$ cat src/rtl/cpu_mc_issue.sv
// cpu_mc_issue: initiator side of the start/done multi-cycle execute handshake.
// Accepts one op from execute, pulses start to the selected unit, holds the
// pipeline while the unit works, captures its result on done and presents it
// for one writeback cycle. Only one op is in flight at a time.
// Optional feature: define CPU_MC_TIMEOUT_EN to abandon an op whose unit
// stays silent for TIMEOUT cycles in WAIT, pulsing timeout_err_o.
module cpu_mc_issue #(
  parameter int unsigned NUM_UNITS = 3,
  parameter int unsigned TIMEOUT   = 64
) (
  input  logic                      clk_i,
  input  logic                      rst_i,
  input  logic                      issue_valid_i,
  input  logic [1:0]                issue_unit_i,
  input  logic [4:0]                issue_rd_i,
  output logic                      issue_ready_o,
  input  logic                      flush_i,
  output logic [NUM_UNITS-1:0]      unit_start_o,
  input  logic [NUM_UNITS-1:0]      unit_done_i,
  input  logic [32*NUM_UNITS-1:0]   unit_res_i,
  output logic                      stall_o,
  output logic                      wb_valid_o,
  output logic [4:0]                wb_rd_o,
  output logic [31:0]               wb_data_o,
  output logic                      timeout_err_o
);

  typedef enum logic [1:0] {StIdle, StStart, StWait, StWb} state_e;

  state_e      state_q;
  logic [1:0]  unit_q;
  logic [4:0]  rd_q;
  logic [31:0] data_q;
  logic [4:0]  wb_rd_q;

  logic        issue_ok;
  logic        done_sel;
  logic [31:0] res_sel;
  logic        tmo_hit;

  // Accept only in-range unit indices; flush kills an issue in the same cycle.
  assign issue_ok = issue_valid_i && !flush_i && ({30'b0, issue_unit_i} < NUM_UNITS);

  // Select the done level and result slice of the unit that owns the op.
  always_comb begin
    done_sel = 1'b0;
    res_sel  = '0;
    for (int k = 0; k < NUM_UNITS; k++) begin
      if (unit_q == 2'(k)) begin
        done_sel = unit_done_i[k];
        res_sel  = unit_res_i[32*k +: 32];
      end
    end
  end

`ifdef CPU_MC_TIMEOUT_EN
  logic [31:0] tmo_cnt_q;

  // Counts WAIT cycles without done; cleared while in START so WAIT starts at 0.
  always_ff @(posedge clk_i) begin
    if (rst_i) begin
      tmo_cnt_q <= '0;
    end else if (state_q == StStart) begin
      tmo_cnt_q <= '0;
    end else if (state_q == StWait && !done_sel) begin
      tmo_cnt_q <= tmo_cnt_q + 32'd1;
    end
  end

  // Done arriving on the limit cycle wins over the timeout.
  assign tmo_hit = (state_q == StWait) && !done_sel && !flush_i && (tmo_cnt_q == TIMEOUT - 1);
`else
  logic unused_timeout;
  assign unused_timeout = ^TIMEOUT;
  assign tmo_hit        = 1'b0;
`endif

  assign timeout_err_o = tmo_hit;

  // Issue FSM and its captured operand/result registers.
  always_ff @(posedge clk_i) begin
    if (rst_i) begin
      state_q <= StIdle;
      unit_q  <= '0;
      rd_q    <= '0;
      data_q  <= '0;
      wb_rd_q <= '0;
    end else if (flush_i) begin
      state_q <= StIdle;
    end else begin
      unique case (state_q)
        StIdle: begin
          if (issue_ok) begin
            unit_q  <= issue_unit_i;
            rd_q    <= issue_rd_i;
            state_q <= StStart;
          end
        end
        StStart: state_q <= StWait;
        StWait: begin
          if (done_sel) begin
            data_q  <= res_sel;
            wb_rd_q <= rd_q;
            state_q <= StWb;
          end else if (tmo_hit) begin
            state_q <= StIdle;
          end
        end
        StWb:    state_q <= StIdle;
        default: state_q <= StIdle;
      endcase
    end
  end

  // One-hot start pulse for the owning unit, suppressed by a same-cycle flush.
  always_comb begin
    unit_start_o = '0;
    if (state_q == StStart && !flush_i) begin
      for (int k = 0; k < NUM_UNITS; k++) begin
        if (unit_q == 2'(k)) unit_start_o[k] = 1'b1;
      end
    end
  end

  // WB releases the stall so the op retires in the same cycle it writes back.
  always_comb begin
    stall_o = (state_q == StStart) || (state_q == StWait) || ((state_q == StIdle) && issue_ok);
  end

  assign issue_ready_o = (state_q == StIdle);
  assign wb_valid_o    = (state_q == StWb) && !flush_i;
  assign wb_rd_o       = wb_rd_q;
  assign wb_data_o     = data_q;

endmodule

$ cat config.mk
export PLATFORM = ihp-sg13g2
export DESIGN_NAME = cpu_mc_issue
export DESIGN_NICKNAME = d
export VERILOG_FILES = /design/src/rtl/cpu_mc_issue.sv
export SDC_FILE = /design/constraint.sdc
export NUM_CORES = 1
export LEC_CHECK = 0
export BUFFER_PORTS_ARGS = -buffer_cell sg13g2_buf_1
export CORE_MARGIN = 20
export CORE_UTILIZATION = 44
export CTS_CLUSTER_DIAMETER = 40
export CTS_CLUSTER_SIZE = 7
export DETAILED_ROUTE_END_ITERATION = 8
export PLACE_DENSITY = 0.74
export SLEW_MARGIN = 10
export SYNTH_ARGS = -nofsm -noshare
export SYNTH_HDL_FRONTEND = slang
export SYNTH_SLANG_ARGS = --single-unit
$ cat constraint.sdc
create_clock -name clk_i -period 1.26 [get_ports clk_i]
set_clock_uncertainty 0.15 [all_clocks]
set_input_delay 0.315 -clock clk_i [delete_from_list [all_inputs] [get_ports clk_i]]
set_output_delay 0.315 -clock clk_i [all_outputs]
set_load 0.01 [all_outputs]
==> results.py, run 1 <==
metrics = {
    "detailed_routing": {
        "route.metal4.wl_um": 515,
        "vias": 3009,
        "drt-initial-drc-count": 267,
        "drt-vias-per-instance": 5.431,
        "drt_pass_1_iters": 4,
        "post-route-drc-count": 0,
        "wl_metal3_mm": 5.320,
        "wl_per_cell_um": 27.04,
        "antenna_violating_nets_post_route": 0,
        "wl_metal2_mm": 9.145,
        "route.final.wire_length_mm": 14.98,
    },
    "global_routing": {
        "total_global_routing_overflow": 0,
        "globalRouteTotalUtil_pct": 8.573,
        "via_count_of_the_first_global_routing_pass": 3173,
        "grt_max_degree": 9,
        "antenna_found_initial": 0,
        "grt_first_pass_wirelength_mm": 22.47,
    },
    "synthesis": {
        "postSynthAreaPerCell_um2": 18.31,
        "ys.warnings.count": 1,
        "sequential_share_of_the_synthesized_area_pct": 41.04,
        "yosysUniqueCellTypes": 29,
        "synth_top_cell_area_share_pct": 41.04,
        "synth-seq-cells": 46,
        "post_synth_instance_area_um2": 5492,
        "biggest_area_consumer_among_synthesized_cells": "sg13g2_dfrbpq_1",
        "post_syn_instances": 300,
        "cell_types_with_the_largest_area_share_after_synthesis": "sg13g2_dfrbpq_1 (41%), sg13g2_mux2_1 (13%), sg13g2_and3_1 (7.4%)",
    },
    "sta": {
        "final_critical_path_setup_slack_ns": -0.01404,
        "setup-tns-final_ns": -0.03422,
        "fanout_violations": 0,
        "tightest_slew_ns": 0.2356,
        "final-hold-violation-count": 0,
        "holdWs_ns": 0.1432,
        "post-route-min-period_ns": 1.274,
        "report.final.setup_viol": 5,
        "rsz0062_at_grt": "yes",
        "layout_worst_path_cycle_share_pct": 101.1,
        "drv_slew": 0,
        "max_fclk_ghz": 0.7849,
        "relSlewSlack_pct": 90.60,
    },
    "cts": {
        "cts_tree": "built",
        "worst_skew_pair.late_latency_ns": 0.22,
        "clock_sink_count": 46,
        "htree_num_levels": 3,
        "clock-root-buffer": "sg13g2_buf_4",
        "clkTransAtPathRegs_ns": 0.05,
        "max-clock-path-buffers": 2,
        "cts_inserted_buffers": 9,
    },
    "critical_path": {
        "critical_path.max_fanout": 4,
        "worst_ep_required_time_ns": 0.79,
        "rr_worst_depth": 6,
        "critPathMostFrequentCell": "sg13g2_buf_2",
        "worst-setup-path-type": "input port to output pin",
        "worst_path_dominant_cell_family": "simple AND/OR/NAND/NOR gates",
        "reg2reg_to": "wb_rd_o[0]",
        "worst_path_largest_cell_delay_ns": 0.16,
        "end_kind": "output pin",
        "ff2ff_setup_slack_ns": 0,
        "cp.buffers_inverters": 3,
        "crit-reg2reg-launch": "unit_q[1]",
        "crit_path_start_kind": "input port",
        "path_cells": "buf_2 > inv_2 > nand2_2 > nor4_2 > buf_2",
        "crit_path_top_delay_cell": "sg13g2_nor4_2",
        "cp_data_arrival_time_ns": 0.81,
        "critical_path.startpoint": "flush_i",
    },
    "floorplan": {
        "floorplan.rows": 28,
        "die_x_um": 151.7,
        "start_util_pct": 46.60,
        "tapcell_count": 0,
        "die_y_um": 151.7,
        "die_area_um2": 23020,
        "core_region_area_um2": 11790,
        "io_pins": 154,
    },
    "place": {
        "routabilityCongestion": 0.5438,
        "portBuffers": 152,
        "dpl_cell_area_um2": 7216,
        "dpl.hpwl_mm": 12.39,
        "dp_slack_ns": -0.1295,
        "placed_cells": 533,
    },
    "worst_hold_path": {
        "hold_path_startpoint": "wb_data_o[9]",
        "holdCritPathClass": "flop to flop",
        "worstHoldEndpoint": "wb_data_o[9]",
        "timing.hold.worst_path_depth": 2,
    },
    "pwr": {
        "power_density_nw_per_um2": 390.8,
        "design_power_total_mw": 3.102,
        "ir_worst_vdd_v": 0.006419,
        "p_leak_nw": 289.8,
    },
    "run_status": {
        "status": "complete, but fails checks",
        "failed_checks": "setup timing",
    },
    "cells_and_area": {
        "antennaDiodeCount": 0,
        "post_layout_net_count": 664,
        "final_util_pct": 67.33,
        "drive_gt1_share_pct": 24.55,
        "layout.cells.most_common": "sg13g2_buf_1",
        "final_cell_mix": "sg13g2_buf_1 (176), sg13g2_tiehi (46), sg13g2_dfrbpq_1 (42)",
        "final_design_area_no_fill_um2": 7936,
        "area_growth_pct": 44.50,
        "layoutNonFillerInstCount": 554,
    },
    "run": {
        "number_of_max_cap_violations": 0,
    },
}
[power by group]
part / switching (mW) / internal [mW]
logic: 0.224 / 0.290
clock network: 0.321 / 0.268
registers: 0.00782 / 1.99
total: 0.553 / 2.55
[flip-flops by register name, indices dropped and copies added, names as in the netlist]
register and count:
rd_q 5, state_q 2, unit_q 2, wb_data_o 32, wb_rd_o 5
[how the worst max path moves through the flow]
stage | end | slack [ns] | depth (start not counted)
after floorplan | wb_data_o[15] | 0.11 | 6
after global placement | wb_data_o[14] | -0.06 | 7
after detailed placement | wb_rd_o[0] | -0.13 | 7
after CTS | unit_start_o[2] | -0.02 | 3
after global routing | unit_start_o[2] | -0.08 | 3
final | unit_start_o[2] | -0.01 | 5
[area by class of cell]
| class | count | area, um^2 |
|---|---|---|
| Fill cell | 607 | 3850 |
| Multi-Input combinational cell | 210 | 2905 |
| Sequential cell | 46 | 2261 |
| Timing Repair Buffer | 231 | 2234 |
| Tie cell | 47 | 341.1 |
| Clock buffer | 9 | 130.6 |
| Inverter | 9 | 54.43 |
| Clock inverter | 2 | 10.89 |
[synthesized netlist by cell type (all sizes together)]
cell,instances
nand3,6
tiehi,1
nor4,4
nor2b,9
nand4,1
buf,33
and3,32
xnor2,1
a22oi,32
nand2,2
a21o,5
dfrbpq,46
a21oi,39
nor2,2
and4,1
nor3,34
mux2,41
tielo,1
inv,9
and2,1
[worst reg2reg max path, stage delays in order, from the launching register on]
cell	delay (ns)
sg13g2_dfrbpq_2	0.23
sg13g2_mux2_1	0.18
sg13g2_mux2_2	0.20
sg13g2_buf_2	0.11
sg13g2_buf_8	0.08
sg13g2_a21o_1	0.13
sg13g2_a21oi_2	0.06
[cell families (layout without fill, tap and decap cells)]
| kind of cell | after synthesis | count (layout) | share of synthesized area (%) |
|---|---|---|---|
| xor gates and xnor gates | 1 | 1 | 0.2643 |
| muxes | 41 | 41 | 13.58 |
| other | 2 | 47 | 0.2643 |
| buffers and inverters | 42 | 251 | 8.591 |
| DFF | 46 | 46 | 41.04 |
| AOI/OAI and AO/OA | 76 | 76 | 15.90 |
| and+or+nand+nor | 92 | 92 | 20.35 |
[per-layer routing]
metal	up-vias	part of all wire, %	GRT usage, %
Metal3	67	36	10.99
Metal5	-	0	0
Metal1	1609	-	-
Metal2	1333	61	24.97
Metal4	0	3.4	0.1382
[timing repair]
action | CTS | global route
resized for setup | 34 | 38
endpoints found under the setup margin | 39 | 42
hold buffers | 0 | 0
setup buffers | 9 | 2
pin swaps | 4 | 19
No activity file was read; power rests on OpenSTA's default activity.
==> run 2, diff against run 1 <==
Settings changed: CELL_PAD_IN_SITES_DETAIL_PLACEMENT from default to 0, CELL_PAD_IN_SITES_GLOBAL_PLACEMENT from default to 1, CORE_UTILIZATION 44 to 38, PLACE_DENSITY 0.74 to default, PLACE_DENSITY_LB_ADDON from default to 0.1, SLEW_MARGIN 10 to 20.
==> run 2 against run 1 <==
The flow still finishes with violations (setup timing). Sequential cell count unchanged. Routed wire length down 6.0%. First-iteration DRC count down 70%. Largest cell class unchanged.
==> results.py, run 2 (same netlist as run 1, synthesis figures left out) <==
metrics = {
    "run_status": {
        "status": "complete, but fails checks",
        "failed_checks": "setup timing",
    },
    "detailed_routing": {
        "route.final.wire_length_mm": 14.08,
        "drt-initial-drc-count": 79,
        "antenna_violating_nets_post_route": 0,
        "drt-vias-per-instance": 5.196,
        "wl_per_cell_um": 25.51,
        "vias": 2868,
        "drt_pass_1_iters": 4,
        "post-route-drc-count": 0,
    },
    "cts": {
        "max-clock-path-buffers": 2,
        "worst_skew_pair.late_latency_ns": 0.23,
        "cts_tree": "built",
        "clkTransAtPathRegs_ns": 0.05,
        "htree_num_levels": 3,
        "clock-root-buffer": "sg13g2_buf_4",
        "clock_sink_count": 46,
        "cts_inserted_buffers": 9,
    },
    "critical_path": {
        "end_kind": "flop",
        "crit_path_start_kind": "flop",
        "worst-setup-path-type": "flop to flop",
        "critical_path.max_fanout": 7,
        "worst_ep_required_time_ns": 1.21,
        "cp_data_arrival_time_ns": 1.25,
    },
    "global_routing": {
        "via_count_of_the_first_global_routing_pass": 3186,
        "grt_max_degree": 9,
        "grt_first_pass_wirelength_mm": 21.27,
        "total_global_routing_overflow": 0,
        "globalRouteTotalUtil_pct": 7.304,
        "antenna_found_initial": 0,
    },
    "sta": {
        "max_fclk_ghz": 0.7732,
        "rsz0062_at_grt": "yes",
        "setup-tns-final_ns": -0.3357,
        "fanout_violations": 0,
        "drv_slew": 0,
        "layout_worst_path_cycle_share_pct": 102.6,
        "final-hold-violation-count": 0,
        "report.final.setup_viol": 23,
        "final_critical_path_setup_slack_ns": -0.03333,
        "post-route-min-period_ns": 1.293,
        "tightest_slew_ns": 0.1779,
        "relSlewSlack_pct": 92.90,
        "holdWs_ns": 0.1393,
    },
    "place": {
        "portBuffers": 152,
        "routabilityCongestion": 0.5581,
        "dpl.hpwl_mm": 11.64,
    },
    "pwr": {
        "p_leak_nw": 433.8,
        "design_power_total_mw": 3.071,
        "power_density_nw_per_um2": 395.8,
        "ir_worst_vdd_v": 0.007137,
    },
    "floorplan": {
        "core_region_area_um2": 14060,
        "floorplan.rows": 31,
        "tapcell_count": 0,
        "die_x_um": 160.2,
        "start_util_pct": 39.06,
        "die_y_um": 160.2,
        "io_pins": 154,
        "die_area_um2": 25670,
    },
    "cells_and_area": {
        "area_growth_pct": 41.30,
        "max_ffs_per_register": 32,
        "drive_gt1_share_pct": 23.37,
        "post_layout_net_count": 662,
        "final_cell_mix": "sg13g2_buf_1 (173), sg13g2_tiehi (46), sg13g2_dfrbpq_1 (42)",
        "antennaDiodeCount": 0,
        "final_util_pct": 55.19,
        "layout.cells.most_common": "sg13g2_buf_1",
    },
    "run": {
        "number_of_max_cap_violations": 0,
    },
    "worst_hold_path": {
        "holdCritPathClass": "flop to flop",
    },
}
[run 2: cell count changes in the layout (fill, tap and decap cells not counted), sizes merged]
cell	delta
buf	-2
[run 2: repair_timing]
action                     CTS  global route
hold buffers                 0             0
setup endpoints to repair   23            45
gates cloned                 0             0
setup buffers                7             6
pin swaps                    2            11
gates resized for setup     25            25
[run 2: path summary, 6_finish.rpt]
path                  end    startpoint  depth (start not counted)  slack, ns
max            wb_rd_o[1]     unit_q[1]                          7      -0.03
min          wb_data_o[6]  wb_data_o[6]                          2       0.14
max reg2reg    wb_rd_o[1]     unit_q[1]                          7      -0.03
min reg2reg  wb_data_o[6]  wb_data_o[6]                          2       0.14
[run 2: through the flow]
stage               cell area, um^2  setup WS [ns]  std cells
floorplan                      5819         0.1126        345
global placement               7209       -0.05998        528
detailed placement             7209       -0.09865        528
CTS                            7557       -0.01798        546
global route                   7760       -0.08484        552
finish                         7760       -0.03333        552
[run 2: cell type report]
cell class,count,area (um^2)
tie cells,47,341.1
multi-input cells,210,2847
flip-flops and latches,46,2261
fillers,819,6301
inverters,9,61.69
clock buffers,9,130.6
repair buffers,229,2108
clock inverters,2,10.89
[run 2: where the power goes]
| part | switching, mW | internal, mW |
|---|---|---|
| logic | 0.209 | 0.260 |
| registers | 0.00827 | 1.99 |
| clock network | 0.336 | 0.268 |
[run 2: critical path: stages, from the launching register on]
cell             delay (ns)
sg13g2_dfrbpq_2        0.22
sg13g2_buf_8           0.08
sg13g2_mux2_1          0.15
sg13g2_mux2_2          0.20
sg13g2_buf_4           0.11
sg13g2_buf_8           0.08
sg13g2_a21o_1          0.11
sg13g2_a21oi_1         0.07
[run 2: layer usage]
metal,global-route usage [%],vias to the layer above,wire length (um)
Metal2,19.15,1248,8016
Metal4,0,0,74
Metal1,-,1602,-
Metal3,11.05,18,5990
Metal5,0,-,0
==> run 3, diff against run 2 <==
Settings changed: CTS_BUF_LIST from default to sg13g2_buf_16.
==> run 3 against run 2 <==
Clock power grew 150%. Worst hold slack got worse by 0.0060 ns. Sequential cell count did not move. Maximum frequency is 5.4% higher. Routed wire length down 2.0%. The flow now finishes without violations. Largest power group unchanged. Global-route usage shrank 0.14 points. Utilization grew 0.27 points.
==> results.py, run 3 (same netlist as run 1, synthesis figures left out) <==
metrics = {
    "detailed_routing": {
        "drt_pass_1_iters": 4,
        "drt-initial-drc-count": 78,
        "route.final.wire_length_mm": 13.80,
        "wl_per_cell_um": 25.32,
        "antenna_violating_nets_post_route": 0,
        "vias": 2837,
        "drt-vias-per-instance": 5.206,
        "post-route-drc-count": 0,
    },
    "cts": {
        "worst_skew_pair.late_latency_ns": 0.16,
        "max-clock-path-buffers": 2,
        "clock_sink_count": 46,
        "cts_inserted_buffers": 9,
        "htree_num_levels": 3,
        "cts_tree": "built",
        "clkTransAtPathRegs_ns": 0.02,
        "clock-root-buffer": "sg13g2_buf_16",
    },
    "pwr": {
        "p_leak_nw": 434.0,
        "ir_worst_vdd_v": 0.01177,
        "power_density_nw_per_um2": 504.7,
    },
    "sta": {
        "layout_worst_path_cycle_share_pct": 97.42,
        "report.final.setup_viol": 0,
        "relSlewSlack_pct": 92.89,
        "rsz0062_at_grt": "yes",
        "holdWs_ns": 0.1332,
        "setup-tns-final_ns": 0,
        "max_fclk_ghz": 0.8147,
        "final_critical_path_setup_slack_ns": 0.03252,
        "post-route-min-period_ns": 1.227,
        "tightest_slew_ns": 0.1783,
        "fanout_violations": 0,
        "final-hold-violation-count": 0,
        "drv_slew": 0,
    },
    "global_routing": {
        "total_global_routing_overflow": 0,
        "grt_first_pass_wirelength_mm": 20.87,
        "grt_max_degree": 9,
        "globalRouteTotalUtil_pct": 7.163,
        "via_count_of_the_first_global_routing_pass": 3120,
        "antenna_found_initial": 0,
    },
    "critical_path": {
        "end_kind": "output pin",
        "rr_worst_depth": 6,
        "worst_ep_required_time_ns": 0.79,
        "ff2ff_setup_slack_ns": 0.05,
        "crit-reg2reg-launch": "unit_q[1]",
        "cp_data_arrival_time_ns": 0.76,
        "critical_path.max_fanout": 3,
        "crit_path_start_kind": "input port",
        "worst-setup-path-type": "input port to output pin",
        "reg2reg_to": "wb_data_o[22]",
    },
    "floorplan": {
        "die_x_um": 160.2,
        "floorplan.rows": 31,
        "core_region_area_um2": 14060,
        "die_y_um": 160.2,
        "start_util_pct": 39.06,
        "tapcell_count": 0,
        "die_area_um2": 25670,
        "io_pins": 154,
    },
    "worst_hold_path": {
        "timing.hold.worst_path_depth": 2,
        "hold_path_startpoint": "wb_data_o[6]",
        "holdCritPathClass": "flop to flop",
        "worstHoldEndpoint": "wb_data_o[6]",
    },
    "cells_and_area": {
        "antennaDiodeCount": 0,
        "multiInputGateArea_um2": 2778,
        "sequential_cell_area_um2": 2261,
        "final_cell_mix": "sg13g2_buf_1 (175), sg13g2_tiehi (46), sg13g2_dfrbpq_1 (42)",
        "fill_cells": 822,
        "layout.cells.most_common": "sg13g2_buf_1",
        "drive_gt1_share_pct": 20.00,
        "max_ffs_per_register": 32,
        "final_design_area_no_fill_um2": 7798,
        "final_util_pct": 55.46,
        "area_growth_pct": 41.99,
        "post_layout_net_count": 655,
    },
    "place": {
        "portBuffers": 152,
        "dpl_cell_area_um2": 7209,
        "dpl.hpwl_mm": 11.64,
        "dp_slack_ns": -0.09865,
        "routabilityCongestion": 0.5581,
    },
    "run": {
        "number_of_max_cap_violations": 0,
    },
    "run_status": {
        "status": "finished clean",
    },
}
## run 3: metal layers
layer | vias up | track usage (%) | wire [um]
Metal4 | 0 | 0 | 124
Metal2 | 1228 | 18.65 | 7773
Metal3 | 22 | 10.93 | 5900
Metal5 | - | 0 | 0
Metal1 | 1587 | - | -
## run 3: area by class of cell
cell class,instances,share of cell area (%)
tie,47,4.374
timing repair buffer,222,24.97
clock inverter,2,0.1396
sequential,46,28.99
multi-input combinational,210,35.62
inverter,9,0.6747
clock buffer,9,5.235
## run 3: per-stage QoR
stage | std cells | total power, mW
finish | 545 | 3.936
global route | 545 | 4.072
CTS | 539 | 3.958
detailed placement | 528 | 2.441
global placement | 528 | 2.435
floorplan | 345 | 2.278
## run 3: repair_timing
action | in CTS | in global routing
endpoints found under the setup margin | 20 | 39
pin swaps | 0 | 4
setup buffers | 0 | 6
gates resized for setup | 7 | 16
hold buffers | 0 | 0
## run 3: report_power, final
| part | total (mW) | internal (mW) | switching [mW] |
|---|---|---|---|
| clock network | 1.49 | 1.04 | 0.452 |
| logic | 0.432 | 0.232 | 0.200 |
| registers | 2.01 | 2.00 | 0.00828 |
## run 3: worst max-delay path by stage
stage | from | end | cells after the start
after global placement | flush_i | wb_data_o[2] | 7
final | flush_i | stall_o | 6
after CTS | unit_q[1] | wb_data_o[25] | 6
after detailed placement | flush_i | wb_data_o[9] | 7
after global routing | state_q[0] | unit_start_o[2] | 3
after floorplan | unit_done_i[0] | wb_data_o[15] | 6
## run 3: worst max-delay path, stage by stage
cell            delay, ns
sg13g2_buf_2         0.07
sg13g2_inv_2         0.03
sg13g2_buf_1         0.09
sg13g2_nand3_1       0.08
sg13g2_a21oi_1       0.09
sg13g2_buf_2         0.09
